File: src/rtl/rr_stream_mux.sv
// rr_stream_mux: N:1 valid/ready stream multiplexer with a built-in
// round-robin or fixed-priority arbiter and a single registered output stage.
// The winning channel index travels with the data on out_sel.
module rr_stream_mux #(
    parameter int WIDTH     = 32,
    parameter int N         = 4,
    parameter int PRIO_MODE = 0,
    localparam int SEL_W    = (N > 1) ? $clog2(N) : 1
) (
    input  logic               clk,
    input  logic               rst,
    input  logic [N*WIDTH-1:0] in_data,
    input  logic [N-1:0]       in_valid,
    output logic [N-1:0]       in_ready,
    output logic [WIDTH-1:0]   out_data,
    output logic [SEL_W-1:0]   out_sel,
    output logic               out_valid,
    input  logic               out_ready
);

    logic [WIDTH-1:0] data_q, data_d;
    logic [SEL_W-1:0] sel_q, sel_d;
    logic             valid_q, valid_d;
    logic [SEL_W-1:0] ptr_q, ptr_d;

    logic [SEL_W-1:0] grant;
    logic [N-1:0]     grant_oh;
    logic [WIDTH-1:0] grant_data;
    logic             found;
    logic             load;
    int               base;

    assign load = !valid_q || out_ready;

    // Arbiter: search from the pointer up to N-1 first, then wrap to 0.
    // Fixed priority simply starts the search at 0.
    always_comb begin
        grant      = '0;
        grant_oh   = '0;
        grant_data = '0;
        found      = 1'b0;
        base       = (PRIO_MODE != 0) ? 0 : int'(ptr_q);
        for (int i = 0; i < N; i++) begin
            if (!found && in_valid[i] && (i >= base)) begin
                found      = 1'b1;
                grant      = SEL_W'(i);
                grant_oh   = N'(1) << i;
                grant_data = in_data[i*WIDTH +: WIDTH];
            end
        end
        for (int i = 0; i < N; i++) begin
            if (!found && in_valid[i]) begin
                found      = 1'b1;
                grant      = SEL_W'(i);
                grant_oh   = N'(1) << i;
                grant_data = in_data[i*WIDTH +: WIDTH];
            end
        end
    end

    // Accept only when the output register can take a word; forced low in reset.
    always_comb begin
        in_ready = (!rst && load) ? grant_oh : '0;
    end

    // Next-state for the output register and the round-robin pointer.
    always_comb begin
        data_d  = data_q;
        sel_d   = sel_q;
        valid_d = valid_q;
        ptr_d   = ptr_q;
        if (load) begin
            if (found) begin
                data_d  = grant_data;
                sel_d   = grant;
                valid_d = 1'b1;
                if (PRIO_MODE == 0) begin
                    ptr_d = (grant == SEL_W'(N - 1)) ? '0 : grant + SEL_W'(1);
                end
            end else begin
                valid_d = 1'b0;
            end
        end
    end

    // Output stage and pointer; reset drops any held word.
    always_ff @(posedge clk or posedge rst) begin
        if (rst) begin
            data_q  <= '0;
            sel_q   <= '0;
            valid_q <= 1'b0;
            ptr_q   <= '0;
        end else begin
            data_q  <= data_d;
            sel_q   <= sel_d;
            valid_q <= valid_d;
            ptr_q   <= ptr_d;
        end
    end

    assign out_data  = data_q;
    assign out_sel   = sel_q;
    assign out_valid = valid_q;

endmodule

File: config.mk
export PLATFORM = ihp-sg13g2
export DESIGN_NAME = rr_stream_mux
export DESIGN_NICKNAME = d
export VERILOG_FILES = /design/src/rtl/rr_stream_mux.sv
export SDC_FILE = /design/constraint.sdc
export NUM_CORES = 1
export LEC_CHECK = 0
export ABC_AREA = 1
export BUFFER_PORTS_ARGS = -buffer_cell sg13g2_buf_1
export CELL_PAD_IN_SITES_DETAIL_PLACEMENT = 1
export CELL_PAD_IN_SITES_GLOBAL_PLACEMENT = 1
export CORE_MARGIN = 30
export CORE_UTILIZATION = 34
export CTS_BUF_LIST = sg13g2_buf_2 sg13g2_buf_4 sg13g2_buf_8
export CTS_CLUSTER_SIZE = 8
export DETAILED_ROUTE_END_ITERATION = 8
export PLACE_DENSITY = 0.84
export SLEW_MARGIN = 20
export SYNTH_ARGS = -nofsm -noshare
export SYNTH_HDL_FRONTEND = slang
export SYNTH_SLANG_ARGS = --single-unit
File: constraint.sdc
create_clock -name clk -period 1.4 [get_ports clk]
set_input_delay 0.07 -clock clk [delete_from_list [all_inputs] [get_ports clk]]
set_output_delay 0.07 -clock clk [all_outputs]
set_load 0.005 [all_outputs]
* Yosys cells after proc, flatten, opt, wreduce, memory -nomap -nowiden
Cells that the tools add are included.
Cells by class: $add $sub $neg 1, order comparisons 3, equal/unequal tests 1, muxes and demuxes 34, reduce and logical (&&, ||, !) cells 22
Operator list (count):
- $mux 32 | 8
- $mux 4 | 7
- $mux 2 | 8
- $logic_and 1x1->1 | 11
- $mux 1 | 11
- $logic_not 1->1 | 9
- $ge 1x2->1 const A | 2
- $add 2x1->2 const B | 1
- $eq 2x2->1 const B | 1
- $ge 2x2->1 const A | 1
- $reduce_and 2->1 | 1
- $logic_or 1x1->1 | 1
Word-level totals: register bits after elaboration 37, input bits 135, output and inout bits 39

* Logic depth before layout (Yosys ltp)
Gate-level depths: netlist of run 1.
depth after elaboration 28, gate-level depth with buffers 12, gate-level depth less buffers 9

* Worst setup path before layout of run 1
OpenSTA, ideal clock, no wires.
path kind register to register, start point register ptr_q[1], end point register data_q[0] (netlist: out_data[0]), data arrival time 1.052 ns, data required time 1.282 ns, slack 0.230 ns, cell stages (with the launch flop) 10, cell sequence dfrbpq_1 nand2_1 nand2_1 nand4_1 o21ai_1 buf_4 buf_8 nand3_1 nor2b_1 nor2b_2
Between the ends: cells in the longest elaborated chain, start to end 27, elaborated cells between the ends (all ways) 37, those cells by class order compare (3); mux (16); reduce/logical (18)
Ends and longest elaborated chain:
- start, declared | line 24 | logic [SEL_W-1:0] ptr_q, ptr_d;
- start signal, assigned | line 97 | ptr_q <= ptr_d;
- $ge 1x2->1 | line 44 | if (!found && in_valid[i] && (i >= base)) begin
- $logic_and 1x1->1 | line 44
- $mux 1 | line 44
- $logic_not 1->1 | line 44
- $logic_and 1x1->1 (2 in series) | line 44
- $mux 1 | line 44
- $logic_not 1->1 | line 44
- $logic_and 1x1->1 (2 in series) | line 44
- (+9 left out)
- $mux 1 | line 52 | if (!found && in_valid[i]) begin
- $logic_not 1->1 | line 52
- $logic_and 1x1->1 | line 52
- $mux 1 | line 52
- $logic_not 1->1 | line 52
- $logic_and 1x1->1 | line 52
- $mux 1 | line 52
- $reduce_and 2->1 (no line)
- end signal, assigned | line 94 | data_q <= data_d;
- end, declared | line 21 | logic [WIDTH-1:0] data_q, data_d;
Parallel ways exist; a longest one is shown, timed or not. A chain may end at the register's enable or synchronous reset.

* Worst setup path in the final report of run 1
start point register ptr_q[1], end point register data_q[15] (netlist: out_data[15])
Same word-level chain as after synthesis.

==> results of run 1 <==
-- final cells by class --
class / count / area share (%)
Multi-Input combinational cell: 291 / 41.69
Timing Repair Buffer: 232 / 28.22
Sequential cell: 37 / 27.24
Clock buffer: 9 / 1.959
Inverter: 6 / 0.6531
Clock inverter: 3 / 0.2449
-- critical path, delay by kind of cell (launching register included) --
family	cells	cell delay, ns
buffers and inverters	3	0.35
AO/OA/AOI/OAI	1	0.11
AND/OR/NAND/NOR	7	0.57
flip-flops	1	0.22
-- synth_stat cells, types with 2 or more instances --
library cell / n
a21oi_1: 35
buf_1: 11
buf_2: 6
buf_4: 5
buf_8: 7
dfrbpq_1: 37
inv_1: 4
nand2_1: 13
nand2b_1: 33
nand3_1: 97
nand4_1: 2
nor2_1: 6
nor2b_1: 67
nor2b_2: 31
o21ai_1: 2
-- path summary, 6_finish.rpt --
path | cells after the start | to | startpoint | slack, ns
hold / removal | 3 | out_valid$_DFFE_PP0P_ | out_ready | 0.09
max in group asynchronous | 4 | out_data[9]$_DFFE_PP0P_ | rst | 0.80
min in group asynchronous | 2 | out_data[0]$_DFFE_PP0P_ | rst | 0.21
setup reg to reg | 11 | out_data[15]$_DFFE_PP0P_ | ptr_q[1]$_DFFE_PP0P_ | 0.03
hold reg to reg | 1 | out_sel[0]$_DFFE_PP0P_ | out_sel[0]$_DFFE_PP0P_ | 0.33
setup / recovery | 11 | out_data[15]$_DFFE_PP0P_ | ptr_q[1]$_DFFE_PP0P_ | 0.03
-- power by group through the flow --
| stage | sequential [mW] | clock, mW | combinational (mW) |
|---|---|---|---|
| floorplan | 1.79 | 0 | 0.739 |
| global placement | 1.79 | 0 | 1.12 |
| detailed placement | 1.80 | 0 | 1.17 |
| CTS | 1.79 | 0.517 | 1.21 |
| global route | 1.81 | 0.559 | 1.40 |
| finish | 1.79 | 0.509 | 1.27 |
-- layer usage --
metal / vias up / GRT usage (%)
Metal4: 0 / 0
Metal2: 1392 / 17.19
Metal3: 44 / 12.85
Metal1: 1669 / -
Metal5: - / 0
-- cells by family after synthesis --
logic type	after synthesis
AO/OA/AOI/OAI	38
buffers and inverters	35
flip-flops	37
multiplexers	1
AND/OR/NAND/NOR	252
-- what timing repair did --
| item | in CTS | in global routing |
|---|---|---|
| setup buffers | 3 | 7 |
| pin swaps | 2 | 4 |
| resized for setup | 12 | 25 |
| hold buffers | 0 | 0 |
| setup endpoints to repair | 36 | 38 |
-- state kept, by name (all words and copies together), names as in the netlist --
signal / count
out_valid: 1
ptr_q: 2
out_data: 32
out_sel: 2
-- placed cells by master, fill, tap and decap left out --
cell type | synthesis | routed
a21oi_1 | 35 | 35
inv_4 | 1 | 2
buf_8 | 7 | 6
buf_2 | 6 | 15
a21oi_2 | 1 | 1
o21ai_1 | 2 | 2
nand4_1 | 2 | 2
nor2_1 | 6 | 4
mux2_1 | 1 | 1
nand2_2 | 1 | 4
inv_1 | 4 | 7
dfrbpq_2 | 0 | 2
nand2_1 | 13 | 10
buf_1 | 11 | 201
dfrbpq_1 | 37 | 35
nand2b_1 | 33 | 33
nand3_1 | 97 | 97
nor2b_1 | 67 | 63
nor3_2 | 1 | 1
nor2b_2 | 31 | 35
nor2_2 | 1 | 3
buf_4 | 5 | 19
-- through the flow --
step / setup WS (ns) / TNS (ns) / hold WS (ns) / power (mW) / instances
4_1_cts: -0.001518 / -0.001518 / 0.07983 / 3.517 / 573
6_report: 0.03153 / 0 / 0.08579 / 3.564 / 578
3_5_place_dp: -0.09231 / -1.215 / 0.3106 / 2.967 / 558
3_3_place_gp: 0.05206 / 0 / 0.3001 / 2.915 / 558
5_1_grt: -0.05886 / -0.9635 / 0.07662 / 3.767 / 578
2_1_floorplan: 0.2298 / 0 / 0.2226 / 2.527 / 363
==> results.cfg, run 1 <==
[detailed_routing]
routedWlPerCell_microns = 32.22
top_layer = Metal4
wl_metal2_microns = 9541
antenna_left = 0
num_vias = 3105
drt-total-wl_microns = 18620
routed-wl-metal3_microns = 8875
drt_iter0_drc = 112
dr_wl_metal4_microns = 205
viasPerCell = 5.372
drc = 0
drtPass1Iterations = 4

[setup_path]
cpMaxStageDelayCell = dfrbpq_2
path_class = reg2reg
required_ns = 1.51
arrival_ns = 1.47
worst_setup_path_end_kind = flop
cp_max_fo = 7
crit_path_frequent_cell = nor2b_2
cp-start-kind = flop
crit_chain = nor2_2 > a21oi_2 > nand4_1 > buf_1 > nor3_2 > nor2b_2 > buf_8 > buf_2 > nand3_1 > nor2b_1 > nor2b_2
cp_slowest_stage_delay_ns = 0.22

[finish]
drive_above_1_share_pct = 15.22
antenna_cells = 0
fill_cells = 1122
nets = 712
final_area_sq_mm = 0.006668
seqCellArea_sq_mm = 0.001816
multi_input_area_sq_mm = 0.002780
finish.utilization_pct = 47.23
area_growth_pct = 34.12

[floorplan]
dieHeight_microns = 180.9
die_x_microns = 180.9
start_util_pct = 35.21
nWellTaps = 0
dieArea_sq_mm = 0.03273
core_region_area_sq_mm = 0.01412
fp-row-count = 31
ios = 174

[yosys]
synth-simple-area-share_pct = 47.85
yosysTopAreaCellShare_pct = 36.46
synth_flop_cell = dfrbpq_1
synth_area_leaders = dfrbpq_1 36%, nand3_1 18%, nor2b_1 12%
synth_comb_area_leader = simple AND/OR/NAND/NOR gates
synth-compound-area-share_pct = 7.044
muxShareOfSynthArea_pct = 0.3650
synth-xor-area-share_pct = 0
yosys.area.top_type = dfrbpq_1
synth_nets = 498
ys_ff_latch = 37
synthCells = 363
synth_area_sq_mm = 0.004971
avgSynthCellArea_sq_um = 13.70
synth.distinct_cells = 22
ys_seq_area_share_pct = 36.46
yosysWarnings = 1

[pwr]
ir_worst_vdd_v = 0.007155
power_leakage_nw = 435.2
power.density_mw_per_mm2 = 534.5
p_sw_share_pct = 27.06
clockPowerShare_pct = 14.3
power.switching_mw = 0.9644
seqPwrFrac_pct = 50.2
p_comb_share_pct = 35.5
p_int_mw = 2.599

[clocking]
cts_tree = built
insertion_delay_ns = 0.23
cts_buffer_depth = 2
cts_inserted_buffers = 9
clock-sinks = 37
cts.clk_slew.worst_paths_ns = 0.04
ctsRootBufferMaster = buf_4
htree_levels = 3

[place]
port_buffers = 173
dpl.hpwl_microns = 16040
placed_area_sq_mm = 0.006298
gp_congestion = 0.6047

[timing]
final.min_clock_period_ns = 1.368
slew_violations = 0
fanout_violations = 0
setup_viol = 0
worstMarginPinSlew_ns = 0.2388
fmaxAchievable_mhz = 730.7
fin_worst_skew_ns = 0.006337
max_slew_margin_pct = 90.48
fin_crit_sh_pct = 97.75
hold_violations = 0
rsz0062_at_grt = true

[grt]
grt_use_total_pct = 7.402
grt_pass1_vias = 3518
grt_remaining_overflow = 0
grt_pass1_wl_microns = 26780
grt_max_degree = 9
antenna_found_initial = 0

[min_path]
hp-class = in2reg

[job]
max_cap_viol_count = 0

[outcome]
status = completed
Note: power is estimated with default switching activity, not from simulation.
==> inputs of run 2 (changes only) <==
--- a/config.mk
+++ b/config.mk
@@ -9,6 +9,7 @@
 export BUFFER_PORTS_ARGS = -buffer_cell sg13g2_buf_1
 export CELL_PAD_IN_SITES_DETAIL_PLACEMENT = 1
 export CELL_PAD_IN_SITES_GLOBAL_PLACEMENT = 1
+export CORE_ASPECT_RATIO = 0.6
 export CORE_MARGIN = 30
 export CORE_UTILIZATION = 34
 export CTS_BUF_LIST = sg13g2_buf_2 sg13g2_buf_4 sg13g2_buf_8
==> run 2 against run 1 <==
Register-to-register slack better by 0.02 ns. Hold slack better by 0.053 ns. Flip-flop and latch count is the same. Clock-buffer cell count unchanged. Maximum frequency increased by 1.6%. Sequential power is essentially flat. Combinational power is 6% higher. Final area grew 4.1%. Cell count grew 0.87%. Power up 10%. Critical endpoint is now out_data[26]$_DFFE_PP0P_.
==> results.cfg, run 2 (synthesis gave the netlist of run 1 again) <==
[outcome]
status = completed

[setup_path]
cpLargestDelayFamily = simple AND/OR/NAND/NOR gates
arrival_ns = 1.40
r2r_setup_slack_ns = 0.05
cp_num_buf_inv = 3
worst_setup_path_end_kind = flop
path_class = reg2reg
cpMaxStageDelayCell = dfrbpq_2
cp_max_fo = 7
rr_worst_depth = 11
crit_chain = nor2_2 > a21oi_2 > nand4_1 > buf_1 > nor3_2 > nor2b_2 > buf_8 > buf_8 > nand3_1 > nor2b_1 > nor2b_2
required_ns = 1.45
r2r_start = ptr_q[1]$_DFFE_PP0P_
cp-start-kind = flop
r2r_end = out_data[26]$_DFFE_PP0P_
cp_slowest_stage_delay_ns = 0.21

[clocking]
ctsRootBufferMaster = buf_8
cts_tree = built
ctsHoldBuffers = 0
htree_levels = 3
clock-sinks = 37
cts_buffer_depth = 2
cts_inserted_buffers = 9
insertion_delay_ns = 0.17
cts.clk_slew.worst_paths_ns = 0.03

[grt]
grt_remaining_overflow = 0
grt_pass1_wl_microns = 28170
grt_max_degree = 9
grt_use_total_pct = 7.750
grt_pass1_vias = 3533
antenna_found_initial = 0

[pwr]
power_leakage_nw = 425.5
ir_worst_vdd_v = 0.009520
power_mw = 3.930
power.density_mw_per_mm2 = 566.0

[timing]
hold_violations = 0
setup_viol = 0
fanout_violations = 0
fmaxAchievable_mhz = 742.8
fin_crit_sh_pct = 96.16
max_slew_margin_pct = 89.68
slew_violations = 0
final.min_clock_period_ns = 1.346
worstMarginPinSlew_ns = 0.2588
rsz0062_at_grt = true
fin_worst_skew_ns = 0.005070
setup_ws_ns = 0.05370

[finish]
drive_above_1_share_pct = 14.75
largest_reg_flops = 32
area_growth_pct = 39.67
seqCellArea_sq_mm = 0.001816
final_cell_mix = 207 x buf_1, 97 x nand3_1, 65 x nor2b_1
final_area_sq_mm = 0.006944
final_common_cell = buf_1
antenna_cells = 0
fill_cells = 1079
final_cells = 583
multi_input_area_sq_mm = 0.002776
nets = 717

[floorplan]
start_util_pct = 35.24
fp-row-count = 24
die_x_microns = 216.1
core_region_area_sq_mm = 0.01411
dieHeight_microns = 153.7
ios = 174
dieArea_sq_mm = 0.03321
nWellTaps = 0

[detailed_routing]
drt_iter0_drc = 203
drc = 0
drt-total-wl_microns = 20150
antenna_left = 0
num_vias = 3270
viasPerCell = 5.609
routedWlPerCell_microns = 34.56
drtPass1Iterations = 4

[min_path]
hp-class = in2reg
min_to = out_valid$_DFFE_PP0P_
hold_start = in_valid[2]
hold_depth = 3

[place]
dpl.hpwl_microns = 17180
gp_congestion = 0.6305
port_buffers = 173
placed_area_sq_mm = 0.006285
place_ws_ns = -0.09917
dp.cells = 560

[job]
max_cap_viol_count = 0
==> run 2: changes by cell type in the layout (fill, tap and decap cells not counted), sizes merged <==
cell | previous run | this run
buf | 241 | 246
==> run 2: metal layers <==
layer	GRT usage, %	wire length, microns	vias up
Metal1	-	-	1678
Metal3	14.26	9963	80
Metal4	0.3535	497	2
Metal2	16.64	9647	1510
Metal5	0	43	-
==> run 2: final cells by class <==
cell class	instances	share of cell area, %
flip-flops and latches	37	26.16
clock inverters	3	0.2352
clock buffers	9	3.057
multi-input cells	291	39.98
inverters	6	0.6271
repair buffers	237	29.95
==> run 2: worst min-delay path: stages <==
cell,delay (ns)
buf_1,0.08
nor3_2,0.06
nand2_1,0.04
==> run 2: worst max-delay path by stage <==
stage,start,to,slack (ns),depth (start not counted)
5_1_grt,ptr_q[1]$_DFFE_PP0P_,out_data[26]$_DFFE_PP0P_,-0.04,11
2_1_floorplan,ptr_q[1]$_DFFE_PP0P_,out_data[0]$_DFFE_PP0P_,0.23,9
3_5_place_dp,ptr_q[1]$_DFFE_PP0P_,out_data[17]$_DFFE_PP0P_,-0.1,9
6_report,ptr_q[1]$_DFFE_PP0P_,out_data[26]$_DFFE_PP0P_,0.05,11
3_3_place_gp,ptr_q[1]$_DFFE_PP0P_,out_data[27]$_DFFE_PP0P_,0.05,9
4_1_cts,ptr_q[1]$_DFFE_PP0P_,in_ready[2],-0.04,8
==> run 2: per-stage QoR <==
| stage | TNS [ns] | utilization [%] | hold slack, ns |
|---|---|---|---|
| after CTS | -0.03687 | 46.60 | 0.1497 |
| after floorplan | 0 | - | 0.2226 |
| final | 0 | 49.22 | 0.1385 |
| after global placement | 0 | 44.55 | 0.2980 |
| after detailed placement | -1.814 | 44.55 | 0.3043 |
| after global routing | -0.2747 | 49.22 | 0.1542 |
==> run 2: where the power goes <==
group	switching [mW]	internal [mW]
Combinational	0.657	0.690
Sequential	0.0763	1.71
Clock	0.313	0.478
Total	1.05	2.88
==> run 2: repair_timing <==
item                       CTS  global route
pin swaps                    1             9
resized for setup           16            47
setup buffers                2            12
setup endpoints to repair   36            37
==> inputs of run 3 (changes only) <==
--- a/config.mk
+++ b/config.mk
@@ -9,7 +9,7 @@
 export BUFFER_PORTS_ARGS = -buffer_cell sg13g2_buf_1
 export CELL_PAD_IN_SITES_DETAIL_PLACEMENT = 1
 export CELL_PAD_IN_SITES_GLOBAL_PLACEMENT = 1
-export CORE_ASPECT_RATIO = 0.6
+export CORE_ASPECT_RATIO = 1.25
 export CORE_MARGIN = 30
 export CORE_UTILIZATION = 34
 export CTS_BUF_LIST = sg13g2_buf_2 sg13g2_buf_4 sg13g2_buf_8
==> run 3 against run 2 <==
The flow now finishes with violations (setup timing). Clock skew barely moved. Worst setup slack got worse by 0.067 ns. Cell count is 0.34% higher. Power shrank 9.3%. First-iteration DRC count is 11% higher. Non-clock buffer count increased by 2. Critical endpoint is now out_data[2]$_DFFE_PP0P_. Largest cell class unchanged.
==> results.cfg, run 3 (synthesis gave the netlist of run 1 again) <==
[outcome]
status = complete, but fails checks
failed_checks = setup timing

[min_path]
hold_depth = 3
min_to = out_valid$_DFFE_PP0P_
hold_start = out_ready
hp-class = in2reg

[setup_path]
r2r_start = ptr_q[1]$_DFFE_PP0P_
cpMaxStageDelayCell = dfrbpq_2
cp-start-kind = flop
arrival_ns = 1.52
r2r_end = out_data[2]$_DFFE_PP0P_
cp_num_buf_inv = 3
worst_setup_path_end_kind = flop
crit_chain = nor2_2 > a21oi_2 > buf_1 > nand4_1 > nand2_2 > buf_4 > buf_1 > a21oi_1 > nand3_1 > nor2b_2 > nor2b_2
cp_max_fo = 8
path_class = reg2reg
cpLargestDelayFamily = simple AND/OR/NAND/NOR gates
r2r_setup_slack_ns = -0.01
required_ns = 1.51
rr_worst_depth = 11
cp_slowest_stage_delay_ns = 0.23

[timing]
slew_violations = 0
hold_violations = 0
final.min_clock_period_ns = 1.413
fanout_violations = 0
fin_hold_ws_ns = 0.09731
worstMarginPinSlew_ns = 0.2587
fin_worst_skew_ns = 0.004943
fin_crit_sh_pct = 100.9
setup_ws_ns = -0.01310
rsz0062_at_grt = true
max_slew_margin_pct = 89.68
fmaxAchievable_mhz = 707.7
setup_viol = 3

[detailed_routing]
wl_metal2_microns = 11520
drtPass1Iterations = 4
antenna_left = 0
routedWlPerCell_microns = 33.25
drt_iter0_drc = 226
drc = 0
drt-total-wl_microns = 19450
viasPerCell = 5.523
routed-wl-metal3_microns = 7354
num_vias = 3231
dr_wl_metal4_microns = 577

[grt]
grt_pass1_vias = 3373
grt_max_degree = 9
grt_remaining_overflow = 0
grt_pass1_wl_microns = 27330
antenna_found_initial = 0
grt_use_total_pct = 7.735

[pwr]
p_sw_share_pct = 27.48
power.density_mw_per_mm2 = 530.8
seqPwrFrac_pct = 50.3
power.switching_mw = 0.9791
p_int_mw = 2.583
power_leakage_nw = 437.6
clockPowerShare_pct = 14.3
ir_worst_vdd_v = 0.006981
p_comb_share_pct = 35.4

[finish]
final_common_cell = buf_1
final_area_sq_mm = 0.006711
antenna_cells = 0
area_growth_pct = 35.00
drive_above_1_share_pct = 14.19
nets = 719
final_cell_mix = 213 x buf_1, 97 x nand3_1, 65 x nor2b_1
largest_reg_flops = 32

[floorplan]
die_x_microns = 168.2
ios = 174
nWellTaps = 0
core_region_area_sq_mm = 0.01422
dieArea_sq_mm = 0.03282
fp-row-count = 35
start_util_pct = 34.95
dieHeight_microns = 195.2

[clocking]
clock-sinks = 37
ctsRootBufferMaster = buf_4
insertion_delay_ns = 0.23
cts_inserted_buffers = 9
cts_buffer_depth = 2
cts.clk_slew.worst_paths_ns = 0.04
htree_levels = 3
cts_tree = built

[place]
port_buffers = 173
dpl.hpwl_microns = 16680
placed_area_sq_mm = 0.006314
gp_congestion = 0.5870

[job]
max_cap_viol_count = 0
run 3: layout make-up:
type | instances | area, sq um
Multi-Input combinational cell | 291 | 2780
Clock buffer | 9 | 130.6
Clock inverter | 3 | 16.33
Sequential cell | 37 | 1816
Fill cell | 1134 | 7513
Timing Repair Buffer | 239 | 1925
Inverter | 6 | 43.55
run 3: metal layers:
layer	vias up	track usage, %	share of wire, %
Metal1	1682	-	-
Metal2	1486	21.50	59
Metal3	63	10.43	38
Metal4	0	0.2550	3.0
Metal5	-	0	0
run 3: worst reg2reg max path, delay by kind of cell (launching register included):
kind	cells	stage delay, ns
flops	1	0.23
buf+inv	3	0.39
simple gates	6	0.52
compound gates	2	0.16
run 3: through the flow:
step           power (mW)  std cells  setup TNS (ns)  setup slack (ns)  utilization (%)
2_1_floorplan       2.527        363               0            0.2298                -
3_3_place_gp        2.933        562               0           0.05413            44.39
3_5_place_dp        2.983        562          -1.681           -0.1035            44.39
4_1_cts             3.511        576        -0.01350         -0.006262            45.77
5_1_grt             3.767        585          -2.050           -0.1275            47.18
6_report            3.563        585        -0.02073          -0.01310            47.18
run 3: repair_timing:
item                       4_1_cts  5_1_grt
pin swaps                        2        6
hold buffers                     0        0
setup endpoints to repair       37       38
hold endpoints to repair         0        0
setup buffers                    2       10
resized for setup               12       27
run 3: power groups by stage:
stage / Sequential (mW) / Clock [mW] / Combinational (mW)
2_1_floorplan: 1.79 / 0 / 0.739
3_5_place_dp: 1.80 / 0 / 1.18
6_report: 1.79 / 0.509 / 1.26
3_3_place_gp: 1.79 / 0 / 1.14
5_1_grt: 1.81 / 0.564 / 1.39
4_1_cts: 1.79 / 0.519 / 1.20
run 3: worst max-delay path by stage:
| stage | startpoint | slack (ns) | cells past startpoint | end |
|---|---|---|---|---|
| 6_report | ptr_q[1]$_DFFE_PP0P_ | -0.01 | 11 | out_data[2]$_DFFE_PP0P_ |
| 5_1_grt | ptr_q[1]$_DFFE_PP0P_ | -0.13 | 11 | out_data[5]$_DFFE_PP0P_ |
| 4_1_cts | ptr_q[1]$_DFFE_PP0P_ | -0.006 | 12 | out_data[1]$_DFFE_PP0P_ |
| 3_5_place_dp | ptr_q[1]$_DFFE_PP0P_ | -0.10 | 9 | out_data[0]$_DFFE_PP0P_ |
| 3_3_place_gp | ptr_q[1]$_DFFE_PP0P_ | 0.05 | 9 | out_data[1]$_DFFE_PP0P_ |
| 2_1_floorplan | ptr_q[1]$_DFFE_PP0P_ | 0.23 | 9 | out_data[0]$_DFFE_PP0P_ |
